<file path="config.mk">
export PLATFORM = asap7
export DESIGN_NAME = message_overlay
export DESIGN_NICKNAME = d
export VERILOG_FILES = /design/src/rtl/message_overlay.sv
export SDC_FILE = /design/constraint.sdc
export NUM_CORES = 1
export LEC_CHECK = 0
export ABC_AREA = 1
export ABC_CLOCK_PERIOD_IN_PS = 560
export BUFFER_PORTS_ARGS = -buffer_cell BUFx2_ASAP7_75t_R
export CAP_MARGIN = 20
export CORE_UTILIZATION = 50
export CORNER = WC
export DETAILED_ROUTE_END_ITERATION = 10
export PLACE_DENSITY = 0.78
export RECOVER_POWER = 25
export SLEW_MARGIN = 20
export SYNTH_ARGS = -nofsm -noshare
export SYNTH_HDL_FRONTEND = slang
export SYNTH_SLANG_ARGS = --single-unit
</file>
<file path="constraint.sdc">
# times in ps, capacitances in fF
create_clock -name clk -period 560 [get_ports clk]
set_input_delay 112 -clock clk [delete_from_list [all_inputs] [get_ports clk]]
set_output_delay 112 -clock clk [all_outputs]
set_load 1 [all_outputs]
</file>
<file path="src/rtl/message_overlay.sv">
// message_overlay: two-stage pixel pipeline that overlays a scaled 20x20 glyph message with per-state colour and blinking
module message_overlay #(
  parameter int X0 = 240,
  parameter int Y0 = 160,
  parameter int SCALE_LOG2 = 3
) (
  input  logic       clk,
  input  logic       rst,
  input  logic       pixel_tick,
  input  logic [9:0] pixel_x,
  input  logic [9:0] pixel_y,
  input  logic       video_on,
  input  logic [1:0] game_state,
  input  logic       word_bit,
  output logic [4:0] row,
  output logic [4:0] col,
  output logic [1:0] select,
  output logic       overlay_on,
  output logic [2:0] overlay_rgb
);
  localparam int W = 20 << SCALE_LOG2;
  localparam logic [10:0] XL = 11'(X0);
  localparam logic [10:0] XH = 11'(X0 + W);
  localparam logic [10:0] YL = 11'(Y0);
  localparam logic [10:0] YH = 11'(Y0 + W);
  logic [9:0] dx, dy;
  logic       in_win, in_win_q, frame_start, visible_msg, lit;
  logic [5:0] frame_cnt;
  logic [2:0] rgb;
  // window test, cell offsets, and message visibility/colour from the latched selector
  always_comb begin
    in_win = video_on && {1'b0, pixel_x} >= XL && {1'b0, pixel_x} < XH && {1'b0, pixel_y} >= YL && {1'b0, pixel_y} < YH;
    dx = pixel_x - XL[9:0];
    dy = pixel_y - YL[9:0];
    frame_start = pixel_tick && pixel_x == 10'd0 && pixel_y == 10'd0;
    visible_msg = select == 2'b10 ? 1'b0 : select == 2'b00 ? ~frame_cnt[5] : 1'b1;
    rgb = select == 2'b00 ? 3'b111 : select == 2'b01 ? 3'b100 : select == 2'b11 ? 3'b010 : 3'b000;
    lit = in_win_q ? (word_bit & visible_msg) : 1'b0;
  end
  // stage 1 captures window membership and glyph cell, stage 2 the lit pixel and its colour
  always_ff @(posedge clk) begin
    if (rst) begin
      in_win_q <= 1'b0;
      row <= '0;
      col <= '0;
      overlay_on <= 1'b0;
      overlay_rgb <= '0;
    end else if (pixel_tick) begin
      in_win_q <= in_win;
      row <= in_win ? 5'(dy >> SCALE_LOG2) : 5'd0;
      col <= in_win ? 5'(dx >> SCALE_LOG2) : 5'd0;
      overlay_on <= lit;
      overlay_rgb <= lit ? rgb : 3'b000;
    end
  end
  // message selector and blink counter change only at frame start; a new message restarts the count
  always_ff @(posedge clk) begin
    if (rst) begin
      select <= 2'b10;
      frame_cnt <= '0;
    end else if (frame_start) begin
      select <= game_state;
      frame_cnt <= game_state != select ? 6'd0 : frame_cnt + 6'd1;
    end
  end
endmodule

</file>
[After elaboration in Yosys (flattened, before gate mapping)]
Cells that the tools add are included.
Storage, ports and cells
  word-level logic and storage cells: 39
  input bits: 27
  output and inout bits: 16
  register bits: 23
Cells by class
  reductions and logical operators: 9
  order comparisons: 4
  $add $sub $neg: 3
  bitwise operators: 2
  equal/unequal tests: 4
  muxes and demuxes: 10
Operators with widths (count)
  $ge 10x8->1 const B: 2
  $logic_not 10->1: 2
  $lt 10x9->1 const B: 2
  $sub 8x8->8 const B: 2
  $mux 5: 2
  $mux 3: 3
  $add 6x1->6 const B: 1
  $logic_and 1x1->1: 6
  $mux 6: 1
  $eq 2x2->1 const B: 2
  $mux 1: 3
  $eq 2x1->1 const B: 1
  $logic_not 2->1: 1
  $mux 2: 1
  $ne 2x2->1: 1
  $and 1x1->1: 1
  $not 1->1: 1

[Depth between registers and ports, before layout]
Gate-level depths: netlist of the first run.
  depth in word-level cells: 6
  mapped depth: 7
  gate-level depth less buffers: 7

[Least setup slack after synthesis of the first run]
Ideal clock, no wire load.
  path kind: in2reg
  from: input port pixel_x[4]
  to: register frame_cnt[0]
  data arrival time: 310.0 ps
  setup time: 29.9 ps
  path slack: 220.1 ps
  stages on the path: 6
  path buffers: 1
  data required time: 530.1 ps
  path through: OR2x2 -> OR3x1 -> BUFx6f -> NOR2x2 -> NAND2x1 -> AOI21x1
Between the ends
  cells in the longest elaborated chain, start to end: 3
RTL lines
  from (decl): line 10  | input logic [9:0] pixel_x,
  $logic_not 10->1: line 35  | frame_start = pixel_tick && pixel_x == 10'd0 && pixel_y == 10'd0;
  $logic_and 1x1->1 (2 in series): line 35
  to (signal assigned): line 63  | frame_cnt <= game_state != select ? 6'd0 : frame_cnt + 6'd1;
  to (decl): line 28  | logic [5:0] frame_cnt;
Every way passes these cells.
A chain may end at the register's enable or synchronous reset.

[Worst setup path in the final report of the first run]
  from: input port pixel_x[6]
  to: register frame_cnt[5]
The elaborated chain is that of the path after synthesis.

==> results of run 1 <==
[kinds of logic after synthesis]
kind of cell / share of synthesized area
compound gates: 0.192
buf+inv: 0.0881
xor+xnor: 0.0478
simple gates: 0.386
flops: 0.286
[final timing paths]
path,cells after the start,to,slack [ps]
max,8,frame_cnt[5]$_SDFFE_PP0P_,180
min reg2reg,3,row[0]$_SDFFE_PP0P_,96
max reg2reg,6,frame_cnt[4]$_SDFFE_PP0P_,231
min,3,select[1]$_SDFFE_PP1P_,65
[flip-flops by register name, summed over array words and instances (netlist names)]
register / cells
col: 5
frame_cnt: 6
in_win_q: 1
overlay_on: 1
overlay_rgb: 3
row: 5
select: 2
[worst max-delay path, cell delays in order]
cell	delay [ps]
BUFx2	34
NOR2x1	26
NAND2x1	21
NOR2x1	19
NAND2x1	75
NOR2x1	94
NAND2x1	45
AOI21x1	19
[power by group through the flow]
stage | combinational, mW | sequential (mW) | clock (mW)
2_1_floorplan | 0.00805 | 0.0400 | 0
3_3_place_gp | 0.0124 | 0.0400 | 0
3_5_place_dp | 0.0125 | 0.0400 | 0
4_1_cts | 0.0125 | 0.0383 | 0.0220
5_1_grt | 0.0130 | 0.0383 | 0.0231
6_report | 0.0124 | 0.0383 | 0.0220
[through the flow]
step	util	std cells
floorplan	-	196
global placement	0.600	283
detailed placement	0.600	283
CTS	0.609	287
global route	0.606	287
finish	0.606	287
[cell usage in the layout (no fill, tap or decap), types with 2 or more instances in the layout]
| cell type | netlist | routed |
|---|---|---|
| BUFx2 | 4 | 47 |
| INVx1 | 32 | 32 |
| NAND2x1 | 31 | 32 |
| AOI21x1 | 24 | 24 |
| DFFHQNx1 | 23 | 23 |
| NOR2x1 | 12 | 13 |
| NAND3x1 | 12 | 12 |
| OAI21x1 | 10 | 10 |
| AND2x2 | 9 | 9 |
| NOR3x1 | 5 | 5 |
| AND3x1 | 5 | 5 |
| XOR2x2 | 4 | 4 |
| AO21x1 | 4 | 4 |
| OR2x2 | 3 | 3 |
| OR3x1 | 3 | 3 |
| XNOR2x2 | 3 | 3 |
| NOR2x2 | 3 | 2 |
| OA21x2 | 2 | 2 |
[final cells by class]
cell class                 count  share of cell area
clock buffer                   4              0.0152
inverter                      33              0.0524
multi-input combinational    133               0.524
sequential                    23               0.241
tap                           50              0.0524
timing repair buffer          44               0.115
[metal layers]
layer / part of all wire / GRT usage / vias to the layer above
M7: 0 / 0 / -
M6: 0 / 0 / 0
M5: 0.055 / 0.0324 / 0
M4: 0.078 / 0.0224 / 23
M3: 0.46 / 0.130 / 78
M2: 0.40 / 0.146 / 838
M1: - / - / 696
==> metrics.cfg, run 1 <==
[floorplan]
io_pins = 43
die-width_um = 8.85
initial_core_util = 0.511
die_h_um = 8.85
core_area_um2 = 45.9
dieArea_um2 = 78.4
num_rows = 25

[drt]
m4_wirelength_um = 31
dr_wl_m3_um = 183
vias = 1635
m2_length_um = 159
first_iter_violations = 20
avgViaCountPerCell = 5.70
route.detailed.drc = 0
postRouteAntennaNets = 0
drt-wirelength-per-cell_um = 1.38
firstDrtPassIters = 2
wl_um = 397

[place]
place_congestion = 0.495
placed_cell_area_um2 = 27.5
dpl.hpwl_um = 331
port_buffers = 42
pre_cts_ws_ps = 144

[sta]
finalHoldViolCount = 0
fin_setup_tns_ps = 0
worst_slew_pin_slew_ps = 218
min_period_ps = 380
skew_ps = 8.19
setup_slack_ps = 180
max_freq_mhz = 2630
maxSlewViolCount = 0
holdWs_ps = 65.0
fin_crit_sh = 0.679
slew_headroom = 0.317
rsz0062_at_grt = no
setup_viol_count_final = 0

[cts]
cts.clk_slew.worst_paths_ps = 60
postCtsSetupBuffers = 0
cts.sink_count = 23
clk_latency_ps = 74
clockBufferDepth = 2
cts_resized = 0
cts_inserted_buffers = 3
htree_levels = 1
cts-root-buf = BUFx2
cts_tree = done
ctsHoldBuffers = 0

[worst_setup_path]
worstPathMaxFanout = 9
endpoint_kind = flip-flop
cp.arrival_ps = 448
worstPathRequired_ps = 628
reg2reg_from = select[1]$_SDFFE_PP1P_
critical_path.startpoint = pixel_x[6]
crit_type = in -> reg
startpoint_type = input pin

[logic_synthesis]
synthCells = 196
ys_seq_area_frac = 0.286
synthTopCellsByArea = DFFHQNx1 29%, AOI21x1 12%, NAND2x1 12%
synth_top_area_share = 0.286
yosysTopAreaCell = DFFHQNx1
syn_area_um2 = 23.5
synth_common_cells = 32 x INVx1, 31 x NAND2x1, 24 x AOI21x1, 23 x DFFHQNx1
syn-num-nets = 223
ys.flop_type = DFFHQNx1
synth.most_common_cell = INVx1
syn_avg_cell_area_um2 = 0.120
ys_seq_elements = 23
postSynth.asyncResetShare = 0
ys_types = 23
yosys_warnings = 1

[final_layout]
antenna_cells = 0
fillCellCount = 260
drive_gt1_frac = 0.308
nets = 265
register_area_um2 = 6.71
multi_input_area_um2 = 14.6
synthToLayoutAreaGrowth_pct = 18.6
finalInstanceArea_um2 = 27.8

[power]
power.switching_uw = 19.0
total_power_uw = 72.8
swShare = 0.261
ir_drop_mv = 0.816
leakagePower_nw = 319
p_comb_frac = 0.171
p_clk_frac = 0.303
p_per_area_nw_per_um2 = 2610
seqPwrFrac = 0.527
p_int_uw = 53.5

[grt]
grt_max_degree = 24
grt_pass1_vias = 1669
grt-ovfl-total = 0
grt.total_usage = 0.0680
grt_pass1_wl_um = 682

[hold_path]
hp-start = game_state[1]
hp-class = in -> reg

[status]
outcome = finished, final reports clean

[job]
drv_cap = 0

Note: power is estimated with default switching activity, not from simulation.
==> run 2: changes to the inputs <==
- ABC_CLOCK_PERIOD_IN_PS: 560 -> 395
- clock period: 560 -> 395 ps (I/O delays scaled with it)
==> run 2 against run 1 <==
  * Flip-flop and latch count stayed put
  * Register-to-register slack worse by 160 ps
  * Sequential share of layout area is 0.26 points lower
  * Clock power is 8% higher
  * Hold slack worse by 40 ps
  * Routed wire length is 2.8% lower
  * Critical path type is now reg -> out
  * Combinational power is 44% higher
  * Worst setup slack worse by 130 ps
  * First-iteration DRC count is 5.0% higher
  * Clock-buffer cell count stayed put
  * Utilization is 0.67 points higher
  * Global-route usage is 0.15 points lower
==> metrics.cfg, run 2 (synthesis results as in run 1) <==
[status]
outcome = finished, final reports clean

[grt]
grt_max_degree = 20
grt_use_m2 = 0.141
grt-busiest-layer = M2
grt-ovfl-total = 0
grt_pass1_wl_um = 674
use_m4 = 0.0240
grt_use_m3 = 0.131
grt.total_usage = 0.0665
grt_pass1_vias = 1577

[floorplan]
num_rows = 25
dieArea_um2 = 78.4
io_pins = 43
initial_core_util = 0.511
core_area_um2 = 45.9
die-width_um = 8.85
die_h_um = 8.85

[cts]
cts-root-buf = BUFx2
cts_resized = 0
cts.clk_slew.worst_paths_ps = 60
postCtsSetupBuffers = 0
ctsHoldBuffers = 0
clockBufferDepth = 2
cts_inserted_buffers = 3
htree_levels = 1
cts_tree = done
clk_latency_ps = 71
cts.sink_count = 23

[hold_path]
whs_path_depth = 2
hp-class = in -> reg
min_to = in_win_q$_SDFFE_PP0P_
hp-start = rst

[worst_setup_path]
rr_endpoint = frame_cnt[4]$_SDFFE_PP0P_
startpoint_type = flip-flop
crit_type = reg -> out
reg2reg_from = select[1]$_SDFFE_PP1P_
worstPathMaxFanout = 5
slowest_delay_ps = 113
worstPathRequired_ps = 316
critPathSlowestCell = DFFHQNx1
endpoint_kind = output port
worst_r2r_path_depth = 6
cp.arrival_ps = 265
r2r_slack_ps = 69
path_cells = INVx1, BUFx2

[drt]
route.detailed.drc = 0
postRouteAntennaNets = 0
vias = 1646
avgViaCountPerCell = 5.66
wl_um = 386
firstDrtPassIters = 2
first_iter_violations = 21
drt-wirelength-per-cell_um = 1.33

[final_layout]
top_regs = frame_cnt x6, col x5, row x5
nets = 269
synthToLayoutAreaGrowth_pct = 19.9
largest_reg_flops = 6
final_common_cell = BUFx2
most-common-layout-cells = 49 x BUFx2, 33 x INVx1, 31 x NAND2x1
largest_register = frame_cnt
antenna_cells = 0
drive_gt1_frac = 0.324

[sta]
setup_viol_count_final = 0
finalHoldViolCount = 0
rsz0062_at_grt = no
worst_slew_pin_slew_ps = 123
maxSlewViolCount = 0
fin_setup_tns_ps = 0
skew_ps = 7.23
holdWs_ps = 24.8
fin_crit_sh = 0.871
slew_headroom = 0.617
max_freq_mhz = 2910
min_period_ps = 344

[job]
drv_cap = 0

[power]
ir_drop_mv = 0.963
power.switching_uw = 26.0
seqPwrFrac = 0.565
leakagePower_nw = 323
swShare = 0.270
p_per_area_nw_per_um2 = 3410
p_int_uw = 69.7
p_clk_frac = 0.248
p_comb_frac = 0.187

[place]
port_buffers = 42
dpl.hpwl_um = 327
place_congestion = 0.496

==> run 2: power groups by stage <==
stage	clock network (mW)	registers [mW]	logic (mW)
2_1_floorplan	0	0.0566	0.0113
3_3_place_gp	0	0.0566	0.0180
3_5_place_dp	0	0.0566	0.0180
4_1_cts	0.0244	0.0543	0.0180
5_1_grt	0.0255	0.0543	0.0188
6_report	0.0238	0.0543	0.0179
==> run 2: layout make-up <==
type                       count  area, um2
clock buffer                   4      0.292
fill                         282       17.8
inverter                      33       1.44
multi-input combinational    133       14.7
sequential                    23       6.71
tap                           50       1.46
timing repair buffer          48       3.54
==> run 2: how the worst max path moves through the flow <==
stage,startpoint,endpoint,slack [ps],cells past startpoint
final,select[1]$_SDFFE_PP1P_,select[1],51,2
after global routing,select[1]$_SDFFE_PP1P_,select[1],42,2
after CTS,select[1]$_SDFFE_PP1P_,select[1],50,2
after detailed placement,pixel_y[5],select[1]$_SDFFE_PP1P_,50,8
after global placement,pixel_x[6],select[1]$_SDFFE_PP1P_,50,8
after floorplan,pixel_x[4],frame_cnt[0]$_SDFFE_PP0P_,88,6
==> run 2: layer usage <==
| layer | vias to the layer above | wire length (um) | share of wire |
|---|---|---|---|
| M7 | - | 0 | 0 |
| M6 | 0 | 0 | 0 |
| M5 | 0 | 19 | 0.049 |
| M4 | 20 | 31 | 0.080 |
| M3 | 77 | 178 | 0.46 |
| M2 | 845 | 156 | 0.40 |
| M1 | 704 | - | - |
==> run 2: through the flow <==
stage | cell area [um2] | cells | setup WS [ps] | power [mW] | utilization
final | 28.2 | 291 | 50.9 | 0.0960 | 0.613
after CTS | 28.2 | 291 | 50.0 | 0.0968 | 0.614
after global placement | 27.9 | 287 | 49.9 | 0.0746 | 0.607
after global routing | 28.2 | 291 | 42.3 | 0.0986 | 0.613
after floorplan | 23.5 | 196 | 88.1 | 0.0680 | -
after detailed placement | 27.9 | 287 | 50.0 | 0.0746 | 0.607
==> run 2: critical path: cells and delay by family, from the launching register on <==
kind / cells / cell delay, ps
buffers and inverters: 2 / 81
flip-flops: 1 / 113
